**src/rtl/sumatoria_ctrl.sv**
```systemverilog
`default_nettype none
// ============================================================================
// Module      : sumatoria_ctrl
// Description : Sequencer for the 16-lane sign-magnitude summation datapath.
//               Streams NUM_BLOCKS consecutive 16-word blocks from a
//               synchronous-read memory onto a packed operand bus, folds each
//               block's sign-magnitude sum into a running total and reports a
//               saturated sign-magnitude result with a start/done handshake.
// Revision    : 1.0 - initial release
// ============================================================================
module sumatoria_ctrl #(
    parameter int ADDR_W = 10,
    parameter int LANES  = 16
) (
    input  logic                  clk,
    input  logic                  rst_n,
    input  logic                  start,
    input  logic [ADDR_W-1:0]     base_addr,
    input  logic [7:0]            num_blocks,
    output logic                  mem_rd_en,
    output logic [ADDR_W-1:0]     mem_addr,
    input  logic [31:0]           mem_rdata,
    output logic [LANES*32-1:0]   rd_bus,
    input  logic [31:0]           sum_in,
    output logic                  busy,
    output logic                  done,
    output logic [31:0]           result,
    output logic                  overflow
);

    typedef enum logic [2:0] {
        ST_IDLE  = 3'd0,
        ST_FETCH = 3'd1,
        ST_WAIT  = 3'd2,
        ST_ACCUM = 3'd3,
        ST_DONE  = 3'd4
    } state_t;

    localparam logic [3:0] LAST_LANE = 4'(LANES - 1);
    localparam logic [24:0] MAG_MAX  = 25'd32767;

    // ------------------------------------------------------------------------
    // State and registered outputs
    // ------------------------------------------------------------------------
    state_t                 state_q,   state_d;
    logic [3:0]             k_q,       k_d;
    logic [7:0]             b_q,       b_d;
    logic [7:0]             nb_q,      nb_d;
    logic [ADDR_W-1:0]      base_q,    base_d;
    logic signed [24:0]     acc_q,     acc_d;
    logic                   busy_q,    busy_d;
    logic                   done_q,    done_d;
    logic                   rd_en_q,   rd_en_d;
    logic [ADDR_W-1:0]      addr_q,    addr_d;
    logic [LANES*32-1:0]    rd_bus_q,  rd_bus_d;
    logic [31:0]            result_q,  result_d;
    logic                   ovf_q,     ovf_d;

    // ------------------------------------------------------------------------
    // Helpers
    // ------------------------------------------------------------------------
    logic signed [24:0]     addend;
    logic [3:0]             fill_lane;
    logic [7:0]             b_inc;
    logic                   unused_sum_hi;

    // The datapath only defines the low half-word; the upper bits are ignored.
    assign unused_sum_hi = ^sum_in[31:16];

    // Word address of lane k in block b, wrapping at the memory size.
    function automatic logic [ADDR_W-1:0] blk_addr(
        input logic [ADDR_W-1:0] base,
        input logic [7:0]        b,
        input logic [3:0]        k
    );
        blk_addr = base + ADDR_W'({b, 4'b0000}) + ADDR_W'(k);
    endfunction

    // Accumulator to {overflow, sign-magnitude result}; zero is always +0.
    function automatic logic [32:0] to_sign_mag(input logic signed [24:0] a);
        logic [24:0] mag;
        logic [14:0] mag15;
        logic        sat;
        mag   = a[24] ? 25'(-a) : 25'(a);
        sat   = (mag > MAG_MAX);
        mag15 = sat ? 15'h7FFF : mag[14:0];
        to_sign_mag = {sat, 16'h0000, a[24], mag15};
    endfunction

    // Sign-magnitude datapath result as a signed addend; -0 naturally yields 0.
    always_comb begin
        addend = sum_in[15] ? -$signed({10'b0, sum_in[14:0]})
                            :  $signed({10'b0, sum_in[14:0]});
    end

    // Lane that the data currently on mem_rdata belongs to (previous k).
    assign fill_lane = k_q - 4'd1;
    assign b_inc     = b_q + 8'd1;

    // Next-state and next-output logic for the whole sequencer.
    always_comb begin
        state_d  = state_q;
        k_d      = k_q;
        b_d      = b_q;
        nb_d     = nb_q;
        base_d   = base_q;
        acc_d    = acc_q;
        busy_d   = busy_q;
        done_d   = 1'b0;
        rd_en_d  = rd_en_q;
        addr_d   = addr_q;
        rd_bus_d = rd_bus_q;
        result_d = result_q;
        ovf_d    = ovf_q;

        case (state_q)
            ST_IDLE: begin
                if (start) begin
                    base_d   = base_addr;
                    nb_d     = num_blocks;
                    acc_d    = '0;
                    result_d = '0;
                    ovf_d    = 1'b0;
                    b_d      = '0;
                    k_d      = '0;
                    if (num_blocks == 8'd0) begin
                        state_d = ST_DONE;
                        done_d  = 1'b1;
                    end else begin
                        state_d = ST_FETCH;
                        busy_d  = 1'b1;
                        rd_en_d = 1'b1;
                        addr_d  = base_addr;
                    end
                end
            end

            ST_FETCH: begin
                // Word requested at k-1 arrives now.
                if (k_q != 4'd0) begin
                    rd_bus_d[{fill_lane, 5'b00000} +: 32] = mem_rdata;
                end
                if (k_q == LAST_LANE) begin
                    state_d = ST_WAIT;
                    rd_en_d = 1'b0;
                end else begin
                    k_d    = k_q + 4'd1;
                    addr_d = blk_addr(base_q, b_q, k_q + 4'd1);
                end
            end

            ST_WAIT: begin
                // Last lane's data lands one cycle after the final request.
                rd_bus_d[{LAST_LANE, 5'b00000} +: 32] = mem_rdata;
                state_d = ST_ACCUM;
            end

            ST_ACCUM: begin
                acc_d = acc_q + addend;
                b_d   = b_inc;
                if (b_inc == nb_q) begin
                    state_d                      = ST_DONE;
                    busy_d                       = 1'b0;
                    done_d                       = 1'b1;
                    {ovf_d, result_d}            = to_sign_mag(acc_q + addend);
                end else begin
                    state_d = ST_FETCH;
                    k_d     = '0;
                    rd_en_d = 1'b1;
                    addr_d  = blk_addr(base_q, b_inc, 4'd0);
                end
            end

            ST_DONE: begin
                state_d = ST_IDLE;
            end

            default: begin
                state_d = ST_IDLE;
                busy_d  = 1'b0;
                rd_en_d = 1'b0;
            end
        endcase
    end

    // State register; reset aborts any run and clears every output at once.
    always_ff @(posedge clk or negedge rst_n) begin
        if (!rst_n) begin
            state_q  <= ST_IDLE;
            k_q      <= '0;
            b_q      <= '0;
            nb_q     <= '0;
            base_q   <= '0;
            acc_q    <= '0;
            busy_q   <= 1'b0;
            done_q   <= 1'b0;
            rd_en_q  <= 1'b0;
            addr_q   <= '0;
            rd_bus_q <= '0;
            result_q <= '0;
            ovf_q    <= 1'b0;
        end else begin
            state_q  <= state_d;
            k_q      <= k_d;
            b_q      <= b_d;
            nb_q     <= nb_d;
            base_q   <= base_d;
            acc_q    <= acc_d;
            busy_q   <= busy_d;
            done_q   <= done_d;
            rd_en_q  <= rd_en_d;
            addr_q   <= addr_d;
            rd_bus_q <= rd_bus_d;
            result_q <= result_d;
            ovf_q    <= ovf_d;
        end
    end

    assign mem_rd_en = rd_en_q;
    assign mem_addr  = addr_q;
    assign rd_bus    = rd_bus_q;
    assign busy      = busy_q;
    assign done      = done_q;
    assign result    = result_q;
    assign overflow  = ovf_q;

endmodule
`default_nettype wire

```
**config.mk**
```make
export PLATFORM = asap7
export DESIGN_NAME = sumatoria_ctrl
export DESIGN_NICKNAME = d
export VERILOG_FILES = /design/src/rtl/sumatoria_ctrl.sv
export SDC_FILE = /design/constraint.sdc
export NUM_CORES = 1
export LEC_CHECK = 0
export BUFFER_PORTS_ARGS = -buffer_cell BUFx2_ASAP7_75t_R
export CAP_MARGIN = 20
export CORE_MARGIN = 1
export CORE_UTILIZATION = 61
export CORNER = BC
export DETAILED_ROUTE_END_ITERATION = 10
export MAX_ROUTING_LAYER = M5
export PLACE_DENSITY = 0.95
export SYNTH_ARGS = -nofsm -noshare
export SYNTH_HDL_FRONTEND = slang
export SYNTH_SLANG_ARGS = --single-unit
```
**constraint.sdc**
```tcl
# times in ps, capacitances in fF
create_clock -name clk -period 743 [get_ports clk]
set_input_delay 37.15 -clock clk [delete_from_list [all_inputs] [get_ports clk]]
set_output_delay 37.15 -clock clk [all_outputs]
set_load 2 [all_outputs]
```
==> impl_results.md, run 1 <==
- Mean Syn Cell Area: ~0.14 um2
- Commonest non-fill, non-tap cells in the layout: BUFx2 (763), INVx1 (609), DFFASRHQNx1 (600), TIEHIx1 (600), AO21x1 (522)
- Top Metal Used: M5
- Detail Route M3 WL: approximately 6600 um
- Buffers added on ports: 610
- Die area: approximately 840 um2
- Synth-to-layout area growth: 20.26%
- Die X: between 20 and 30 um
- Final net count: 4507
- Relative slew slack: -7.743%
- Slew Limit Fails: 24
- Post-CTS setup repair buffer count: 0
- Clk_skew: 11.04 ps
- Pre-CTS WS: about 240 ps
- DP HPWL: between 8000 and 9000 um
- Seq cells post-synth: 600
- Seq. cell area: 227.4 um2
- Leak: roughly 260 nW
- Setup TNS: 0 ps
- Global route overflow: 0
- Vias in the first global route: between 30000 and 40000
- Worst-path fanout max: 26
- # rows: 99
- Total number of vias: 35820
- Fin area: about 540 um2
- DRT Wirelength: about 13000 um
- Cell area after placement: roughly 510 um2
- Status: finished with violations
- Ports: between 600 and 700
- Synth Warn #: 1
- Worst Hold Path EP: rd_bus[206]
- Reg2Reg Depth: 7
- Routed WL per cell: approximately 2.9 um
- Fmax: around 2200 MHz
- Worst skew pair latency: a little over 80 ps
- Commonest non-fill, non-tap cell in the layout: BUFx2
- Post-route ant nets: 0
- Dpl cells: around 4500
- First-pass GRT wire length: between 15000 and 20000 um
- Post-synth cell types: 46
- R2R setup slack: 298 ps
- CP required: slightly above 800 ps
- Min Hold Slack: around 2.2 ps
- Finished Layout Cells: 4687
- Critical path launch point type: flop
- Initial DRC count: between 1000 and 1500
- Register area share after synthesis: 51.05%
- Cts hold-fix bufs: 150
- H-tree Lvls: 1
- Top cells by area, synth: DFFASRHQNx1 (51%), AO21x1 (10%), NOR2x1 (8.4%), INVx1 (6.0%), BUFx2 (3.5%)
- Final RePlAce weighted congestion: 0.6531
- Pwr/cell area: between 10000 and 15000 mW/mm2
- Dominant synthesized flop cell: DFFASRHQNx1
- Setup crit end kind: flop
- M2 WL: approximately 3200 um
- Mapped Area: about 450 um2
- CTS Sinks: 600
- Syn Inst Count: 3208
- Slew @ Worst Pin: ~340 ps
- Fillers: 2595
- CORE AREA: 721.7 um2
- Worst setup margin: approximately 300 ps
- Failing checks: max-slew violations
- Ant diodes: 0
- Total Power: 6.138 mW
- Synth area leader: DFFASRHQNx1
- Share of cells above drive strength 1: between 20% and 30%
- CTS root buf: BUFx8
- Avg Vias per Cell: 7.642
- # Max-Cap Violations: 0
- Peak supply drop: roughly 0.0074 V
- Fin crit share: approximately three fifths
- Post_cts resized: 0
- Largest net degree at the start of global routing: 127
- Fraction of registers with async set/reset: 100.0%
- Period minus WS final: 445.4 ps
- Drc violations: 0
- Die Y-Extent: 29.03 um
- Reg-to-Reg Start: state_q[1]
- M4 WL post-DR: between 2000 and 3000 um
- Final hold vios: 0
- Worst hold path cell count: 3
- Setup violators final: 0
- DRT Pass-1 Iters: 4
- Clock slew at reported path FFs: around 16 ps
- GR Util All Layers: a little under a quarter
- Post-synth top area share: just over 50%
- Clk buf depth: 3
- Core Util, Final: approximately three quarters
- Setup CP Type: flop to flop
- Area occupied by multi-input gates: about 180 um2
- Clock buffer count from CTS: 30
- Unrepaired setup endpoints after global routing: false
- Worst Hold Class: primary input to flop
- Initial Util: between 60% and 70%
- Min-delay src: mem_rdata[14]
- FF-to-FF End: mem_addr[3]
- WP data arrival: 511 ps
- CTS tree: done
## worst max-delay path by stage
| stage | start | to | slack, ps | cells after the start |
|---|---|---|---|---|
| after global placement | sum_in[15] | result[7] | 245 | 16 |
| after CTS | state_q[1] | mem_addr[3] | 304 | 7 |
| after global routing | state_q[1] | mem_addr[3] | 288 | 7 |
| after floorplan | sum_in[0] | result[11] | 326 | 17 |
| final | state_q[1] | mem_addr[3] | 298 | 7 |
| after detailed placement | sum_in[15] | result[13] | 241 | 16 |
## registers in the layout, summed over array words and instances, names as in the netlist
signal,cells
result,16
busy,1
k_q,4
overflow,1
base_q,10
done,1
mem_addr,10
mem_rd_en,1
b_q,8
nb_q,8
state_q,3
rd_bus,512
acc_q,25
## critical path: stages (launching register included)
cell and delay (ps):
DFFASRHQNx1 88, INVx1 71, AND3x1 83, AND2x2 62, OR3x1 39, AO21x1 39
OR3x1 32, OAI21x1 7
## logic make-up (layout without fill, tap and decap cells)
kind of cell    count (synthesis)  count (layout)  share of synthesized area [%]
other cells                     2             616                        0.01963
xor+xnor                       99              99                          3.576
simple gates                  889             889                          18.00
fa+ha+maj                      20              20                         0.6872
buf+inv                       829            1446                          9.676
compound gates                769             769                          17.00
flops                         600             600                          51.05
## per-layer routing
| layer | GRT usage, % | up-vias |
|---|---|---|
| M5 | 5.627 | 0 |
| M6 | - | 0 |
| M7 | - | - |
| M3 | 37.59 | 4794 |
| M1 | - | 11800 |
| M4 | 7.472 | 734 |
| M2 | 39.12 | 18490 |
## where the power goes
group | internal, mW | leakage, nW | total, mW | switching, mW
Combinational | 1.51 | 182 | 3.13 | 1.62
Sequential | 1.66 | 63.8 | 2.09 | 0.423
Clock | 0.480 | 12.9 | 0.916 | 0.435
## cell type report
| type | count | area share, % |
|---|---|---|
| tie cells | 616 | 5.028 |
| repair buffers | 782 | 10.86 |
| flip-flops and latches | 600 | 42.45 |
| clock buffers | 46 | 2.305 |
| well taps | 248 | 1.350 |
| multi-input cells | 1777 | 32.81 |
| clock inverters | 9 | 0.2340 |
| inverters | 609 | 4.971 |
## synthesized netlist by cell type, drive strengths merged, types with 8 or more instances
library cell / count
AND2: 114
AND3: 75
AND4: 21
AND5: 10
AO21: 522
AO221: 14
AO32: 13
AOI21: 14
BUF: 220
DFFASRHQN: 600
INV: 609
MAJ: 14
NAND2: 108
NAND3: 8
NOR2: 429
OA21: 111
OA211: 23
OAI21: 28
OAI22: 13
OR2: 29
OR3: 57
OR4: 20
OR5: 13
XNOR2: 70
XOR2: 29
Power figures use the tool's default switching activity.
==> run 2, diff against run 1 <==
--- a/config.mk
+++ b/config.mk
@@ -5,14 +5,15 @@
 export SDC_FILE = /design/constraint.sdc
 export NUM_CORES = 1
 export LEC_CHECK = 0
+export ABC_AREA = 1
 export BUFFER_PORTS_ARGS = -buffer_cell BUFx2_ASAP7_75t_R
 export CAP_MARGIN = 20
 export CORE_MARGIN = 1
-export CORE_UTILIZATION = 61
+export CORE_UTILIZATION = 52
 export CORNER = BC
 export DETAILED_ROUTE_END_ITERATION = 10
 export MAX_ROUTING_LAYER = M5
-export PLACE_DENSITY = 0.95
+export PLACE_DENSITY = 0.88
 export SYNTH_ARGS = -nofsm -noshare
 export SYNTH_HDL_FRONTEND = slang
 export SYNTH_SLANG_ARGS = --single-unit
==> constraint.sdc (replaced) <==
# times in ps, capacitances in fF
create_clock -name clk -period 390 [get_ports clk]
set_input_delay 19.5 -clock clk [delete_from_list [all_inputs] [get_ports clk]]
set_output_delay 19.5 -clock clk [all_outputs]
set_load 2 [all_outputs]
==> run 2 against run 1 <==
Compared with the run above:
- the run ends with negative hold slack, negative setup slack unresolved
- sequential share of layout area decreased by 3.2 points
- register-to-register slack got worse by 360 ps
- cell count increased by 13%
- worst setup slack got worse by 360 ps
- non-clock buffer count increased by 379
- worst hold slack got worse by 3.9 ps
- critical path depth increased by 17
- highest routed layer unchanged
- core utilization decreased by 7.6 points
- routed wire length increased by 8.2%
- sequential cell count unchanged
- critical path type unchanged
- clock power increased by 82%
- clock skew increased by 9.8 ps
==> impl_results.md, run 2 <==
- Leak: approximately 290 nW
- Ports: around 640
- Die area: approximately 1000 um2
- DP HPWL: 10110 um
- Worst path cell trace: INVx2 > AND2x4 > FAx1 > INVx1 > NOR2x1 > OAI21x1 > INVx1 > NAND2x1 > NOR2x1 > NAND2x1 > NOR2x1 > NAND2x1 > NOR2x1 > NAND3x1 > NOR2x1 > NAND2x1 > OAI21x1 > BUFx3 > NAND3x1 > XNOR2x2 > NAND2x2 > OAI21x1 > BUFx3 > NAND2x2
- Post-synth cell types: 42
- Clock slew at reported path FFs: about 18 ps
- Post-synth top area share: 49.97%
- Reg-to-Reg Start: acc_q[0]
- Die X: roughly 32 um
- Syn Inst Count: approximately 3400
- FF-to-FF End: result[4]
- Clk_skew: between 20 and 25 ps
- M4 WL post-DR: 2964 um
- Setup violators final: 16
- Detail Route M3 WL: 6939 um
- Relative slew slack: about a third
- Worst setup margin: -63.12 ps
- Worst-path fanout max: 6
- Total Power: slightly below 7 mW
- Setup CP Type: flop to flop
- Cell family with most CP delay: simple AND/OR/NAND/NOR gates
- Largest net degree at the start of global routing: 99
- CP required: ~450 ps
- Min Hold Slack: -1.656 ps
- GR Util All Layers: around 22%
- Setup crit end kind: flop
- Clock buffer count from CTS: 30
- M2 WL: 3880 um
- Commonest cells post-synth: INVx1 (742), DFFASRHQNx1 (600), AO21x1 (541)
- # Max-Cap Violations: 0
- Crit-path most repeated cell: NOR2x1
- Drc violations: 0
- Mapped Area: 455.1 um2
- Final net count: about 5100
- Commonest non-fill, non-tap cell in the layout: BUFx2
- Cell area after placement: around 550 um2
- Pwr/cell area: about 12000 mW/mm2
- Slew @ Worst Pin: ~210 ps
- Fraction of registers with async set/reset: between 90% and 100%
- Period minus WS final: between 400 and 500 ps
- H-tree Lvls: 1
- Dominant synthesized flop cell: DFFASRHQNx1
- Global route overflow: 0
- CTS root buf: BUFx8
- Ant diodes: 0
- Mean Syn Cell Area: between 0.1 and 0.15 um2
- Register area share after synthesis: between 40 and 50%
- Final RePlAce weighted congestion: between 0.6 and 0.7
- Final hold vios: 1
- Vias in the first global route: about 34000
- Fin area: just under 600 um2
- Die Y-Extent: around 32 um
- Failing checks: negative hold slack, negative setup slack
- Clk buf depth: 3
- Avg Vias per Cell: around 7.3
- Fmax: roughly 2200 MHz
- Reg2Reg Depth: 24
- Critical path launch point type: flop
- Initial Util: 52.36%
- Slew Limit Fails: 0
- Initial DRC count: between 1000 and 1500
- Most frequent cell after synthesis: INVx1
- CP startpoint: acc_q[0]
- CORE AREA: a little under 900 um2
- Peak supply drop: ~0.0069 V
- DRT Wirelength: around 15000 um
- Share of cells above drive strength 1: between 20 and 30%
- CP max stage delay: 47 ps
- Commonest non-fill, non-tap cells in the layout: BUFx2 (863), INVx1 (740), DFFASRHQNx1 (600), TIEHIx1 (600), AO21x1 (541)
- Slowest-stage cell, CP: DFFASRHQNx1
- Routed WL per cell: ~2.8 um
- Status: finished with violations
- DRT Pass-1 Iters: 4
- Synth Warn #: 1
- WP data arrival: 514 ps
- Number of flip-flops in the largest register: just over 500
- CTS Sinks: 600
- Post-route ant nets: 0
- CTS tree: done
- Top cells by area, synth: DFFASRHQNx1 (50%), AO21x1 (10%), NOR2x1 (7.3%), INVx1 (7.1%), AND3x1 (5.8%)
- Seq cells post-synth: 600
- Total number of vias: between 30000 and 40000
- # rows: ~110
- Unrepaired setup endpoints after global routing: true
- R2R setup slack: -63 ps
- Synth area leader: DFFASRHQNx1
- First-pass GRT wire length: 20840 um
- Worst skew pair latency: 93 ps
- Core Util, Final: 66.66%
- Worst Hold Class: primary input to async pin
- Fin crit share: 116.2%
- Synth-to-layout area growth: 27.32%
- Worst Path Buf+Inv: 5
- Buffers added on ports: 610
==> run 2: changes by cell type in the layout (fill, tap and decap cells not counted), sizes merged, moves of 43 or more <==
cell,delta
BUF,+371
XNOR2,-54
INV,+143
NOR2,-43
AND3,+225
AOI21,+54
XOR2,+45
OR3,-56
OA21,-91
==> run 2: kinds of logic after synthesis <==
logic type	after synthesis	synth area share (%)
fa+ha+maj	12	0.4421
other cells	2	0.01922
compound gates	789	16.93
xor+xnor	90	3.187
buf+inv	938	10.38
flops	600	49.97
simple gates	942	19.08
==> run 2: worst max path at each step <==
| stage | endpoint | slack [ps] | cells past startpoint |
|---|---|---|---|
| finish | result[4] | -63 | 24 |
| floorplan | result[2] | -50 | 24 |
| global placement | result[5] | -45 | 28 |
| global route | result[3] | -74 | 24 |
| detailed placement | result[8] | -53 | 28 |
| CTS | result[4] | -37 | 24 |
==> run 2: repair_timing <==
| item | in CTS | in global routing |
|---|---|---|
| pin swaps | 18 | 13 |
| endpoints found under the setup margin | 16 | 16 |
| gates resized for setup | 3 | 6 |
| setup buffers | 7 | 6 |
| hold buffers | 247 | 6 |
| endpoints found under the hold margin | 651 | 9 |
==> run 2: power breakdown <==
group	internal (mW)	total [mW]	switching, mW
Sequential	1.99	2.09	0.105
Clock	0.817	1.67	0.858
Combinational	1.40	3.01	1.61
Total	4.20	6.77	2.57
==> run 2: per-layer routing <==
| layer | GRT usage [%] | vias to the layer above | part of all wire, % |
|---|---|---|---|
| M7 | - | - | 0 |
| M6 | - | 0 | 0 |
| M5 | 4.586 | 0 | 5.2 |
| M4 | 6.747 | 690 | 20 |
| M3 | 34.66 | 4707 | 48 |
| M2 | 37.27 | 20190 | 27 |
| M1 | - | 13080 | - |
==> run 2: layout make-up <==
type / instances / area (um2)
clock buffer: 38 / 10.66
clock inverter: 15 / 2.333
fill: 3740 / 289.8
inverter: 748 / 32.83
multi-input combinational: 1833 / 180.9
sequential: 600 / 227.4
tap: 273 / 7.961
tie: 616 / 26.94
timing repair buffer: 1161 / 90.43
==> run 2: metrics by stage <==
stage | std cells | setup TNS, ps | setup WS, ps
floorplan | 3987 | -646.9 | -49.67
detailed placement | 4965 | -687.1 | -52.91
finish | 5284 | -874.0 | -63.12
global placement | 4965 | -564.7 | -44.65
CTS | 5272 | -440.3 | -36.63
global route | 5284 | -1038 | -73.81
==> run 2: tightest hold or removal path, delay by kind of cell <==
kind	cells	cell delay [ps]
buf+inv	5	83
==> run 3, diff against run 2 <==
--- a/config.mk
+++ b/config.mk
@@ -14,6 +14,7 @@
 export DETAILED_ROUTE_END_ITERATION = 10
 export MAX_ROUTING_LAYER = M5
 export PLACE_DENSITY = 0.88
+export SKIP_CTS_REPAIR_TIMING = 1
 export SYNTH_ARGS = -nofsm -noshare
 export SYNTH_HDL_FRONTEND = slang
 export SYNTH_SLANG_ARGS = --single-unit
==> run 3 against run 2 <==
Compared with the run above:
- the flow still finishes with violations (negative hold slack, negative setup slack)
- sequential power is essentially flat
- final area decreased by 0.74%
- die area stayed put
- cell count shrank 0.98%
- total power decreased by 0.91%
- clock skew shrank 1.9 ps
- worst hold slack worse by 0.84 ps
- clock power barely moved
- clock-buffer cell count stayed put
- combinational power shrank 2%
- worst setup slack worse by 5.9 ps
- sequential share of layout area grew 0.29 points
- critical path type unchanged
==> impl_results.md, run 3 (synthesized netlist as in run 2, its figures left out) <==
- Critical path depth: 24
- Worst Hold Class: primary input to flop
- CP startpoint: acc_q[0]
- Avg Vias per Cell: 7.366
- Slowest-stage cell, CP: DFFASRHQNx1
- Share of cells above drive strength 1: between 20 and 30%
- CTS tree: done
- Die X: 31.59 um
- Routed WL per cell: between 2 and 3 um
- Initial DRC count: about 1200
- Buffers added on ports: between 600 and 700
- Unrepaired setup endpoints after global routing: true
- Reg2Reg Depth: 24
- First-pass GRT wire length: a little under 20000 um
- H-tree Lvls: 1
- Relative slew slack: about a third
- CP endpoint: result[4]
- Min Hold Slack: -2.494 ps
- CTS root buf: BUFx8
- Worst setup margin: -69.00 ps
- Total number of vias: 38540
- R2R setup slack: -69 ps
- Worst path cell trace: INVx2 > AND2x4 > FAx1 > INVx1 > NOR2x1 > OAI21x1 > INVx1 > NAND2x1 > NOR2x1 > NAND2x1 > NOR2x1 > NAND2x1 > NOR2x1 > NAND3x1 > NOR2x1 > NAND2x1 > OAI21x1 > NAND2x1 > XOR2x1 > NOR2x1 > NAND2x2 > OAI21x1 > BUFx3 > NAND2x2
- Final hold vios: 4
- Setup violators final: 16
- WP data arrival: about 520 ps
- DP HPWL: around 10000 um
- Vias in the first global route: 31970
- Peak supply drop: 0.006700 V
- Ports: 643
- Slew Limit Fails: 0
- Pwr/cell area: between 10000 and 15000 mW/mm2
- Cell family with most CP delay: simple AND/OR/NAND/NOR gates
- CP required: ~450 ps
- Finished Layout Cells: 5232
- Setup CP Type: flop to flop
- Synth-to-layout area growth: 26.37%
- Leak: between 200 and 300 nW
- CP max stage delay: about 47 ps
- DRT Pass-1 Iters: 4
- Clock slew at reported path FFs: between 30 and 40 ps
- Setup crit end kind: flop
- Global route overflow: 0
- CORE AREA: slightly below 900 um2
- Initial Util: 52.36%
- # Max-Cap Violations: 0
- Cell area after placement: 546.4 um2
- Slew @ Worst Pin: between 200 and 250 ps
- Drc violations: 0
- Commonest non-fill, non-tap cell in the layout: BUFx2
- Worst hold path cell count: 5
- Failing checks: negative hold slack, negative setup slack
- Core Util, Final: about two thirds
- Fin crit share: 117.7%
- Final net count: a little over 5000
- Critical path launch point type: flop
- Dpl cells: approximately 5000
- Die area: approximately 1000 um2
- Fin area: ~580 um2
- Commonest non-fill, non-tap cells in the layout: BUFx2 (819), INVx1 (740), DFFASRHQNx1 (600), TIEHIx1 (600), AO21x1 (541)
- Die Y-Extent: roughly 32 um
- Period minus WS final: 459.0 ps
- Clk_skew: ~19 ps
- DRT Wirelength: ~14000 um
- Status: finished with violations
- Clock buffer count from CTS: 30
- FF-to-FF End: result[4]
- Reg-to-Reg Start: acc_q[0]
- Post-route ant nets: 0
- Worst-path fanout max: 6
- Setup TNS: -949.4 ps
- Clk buf depth: 3
- GR Util All Layers: roughly a fifth
- Fmax: 2179 MHz
- Largest net degree at the start of global routing: 99
- Final RePlAce weighted congestion: 0.6858
- Ant diodes: 0
- # rows: about 110
- Number of flip-flops in the largest register: between 500 and 600
- Worst skew pair latency: 91 ps
- Crit-path most repeated cell: NOR2x1
- CTS Sinks: 600
- Worst Path Buf+Inv: 4
-- run 3: worst register-to-register path, delay by kind of cell (launching register included) --
family | cells | stage delay (ps)
adders and majority gates | 1 | 40
and+or+nand+nor | 15 | 203
AOI/OAI and AO/OA | 3 | 54
buffers and inverters | 4 | 65
xor gates and xnor gates | 1 | 21
DFF | 1 | 47
-- run 3: power by group --
group          switching [mW]  internal (mW)  total [mW]
Sequential              0.104           1.99        2.09
Clock                   0.860          0.817        1.68
Combinational            1.58           1.36        2.94
-- run 3: cell type report --
type,count,area (um2)
Fill cell,3729,294.1
Inverter,748,32.83
Tie cell,616,26.94
Multi-Input combinational cell,1833,180.6
Timing Repair Buffer,1109,86.37
Sequential cell,600,227.4
Clock inverter,15,2.333
Clock buffer,38,10.66
Tap cell,273,7.961
-- run 3: how the worst min path moves through the flow --
| stage | endpoint | slack, ps | start |
|---|---|---|---|
| 2_1_floorplan | acc_q[0] | 3 | rst_n |
| 3_3_place_gp | rd_bus[299] | 25 | rst_n |
| 3_5_place_dp | rd_bus[299] | 24 | rst_n |
| 4_1_cts | rd_bus[299] | -67 | rst_n |
| 5_1_grt | rd_bus[384] | -0.3 | mem_rdata[0] |
| 6_report | rd_bus[159] | -2 | mem_rdata[31] |
-- run 3: through the flow --
| stage | total power, mW | hold slack, ps | setup slack, ps |
|---|---|---|---|
| floorplan | 4.051 | 2.597 | -49.67 |
| global placement | 4.948 | 25.05 | -44.65 |
| detailed placement | 4.974 | 23.71 | -52.91 |
| CTS | 6.605 | -67.43 | -50.35 |
| global route | 6.857 | -0.2804 | -78.29 |
| finish | 6.711 | -2.494 | -69.00 |
-- run 3: layer usage --
metal / part of all wire, % / GRT usage (%) / wire, um
M4: 20 / 5.084 / 2920
M5: 4.6 / 3.506 / 659
M6: 0 / - / 0
M7: 0 / - / 0
M3: 48 / 31.72 / 6957
M2: 27 / 35.76 / 3851
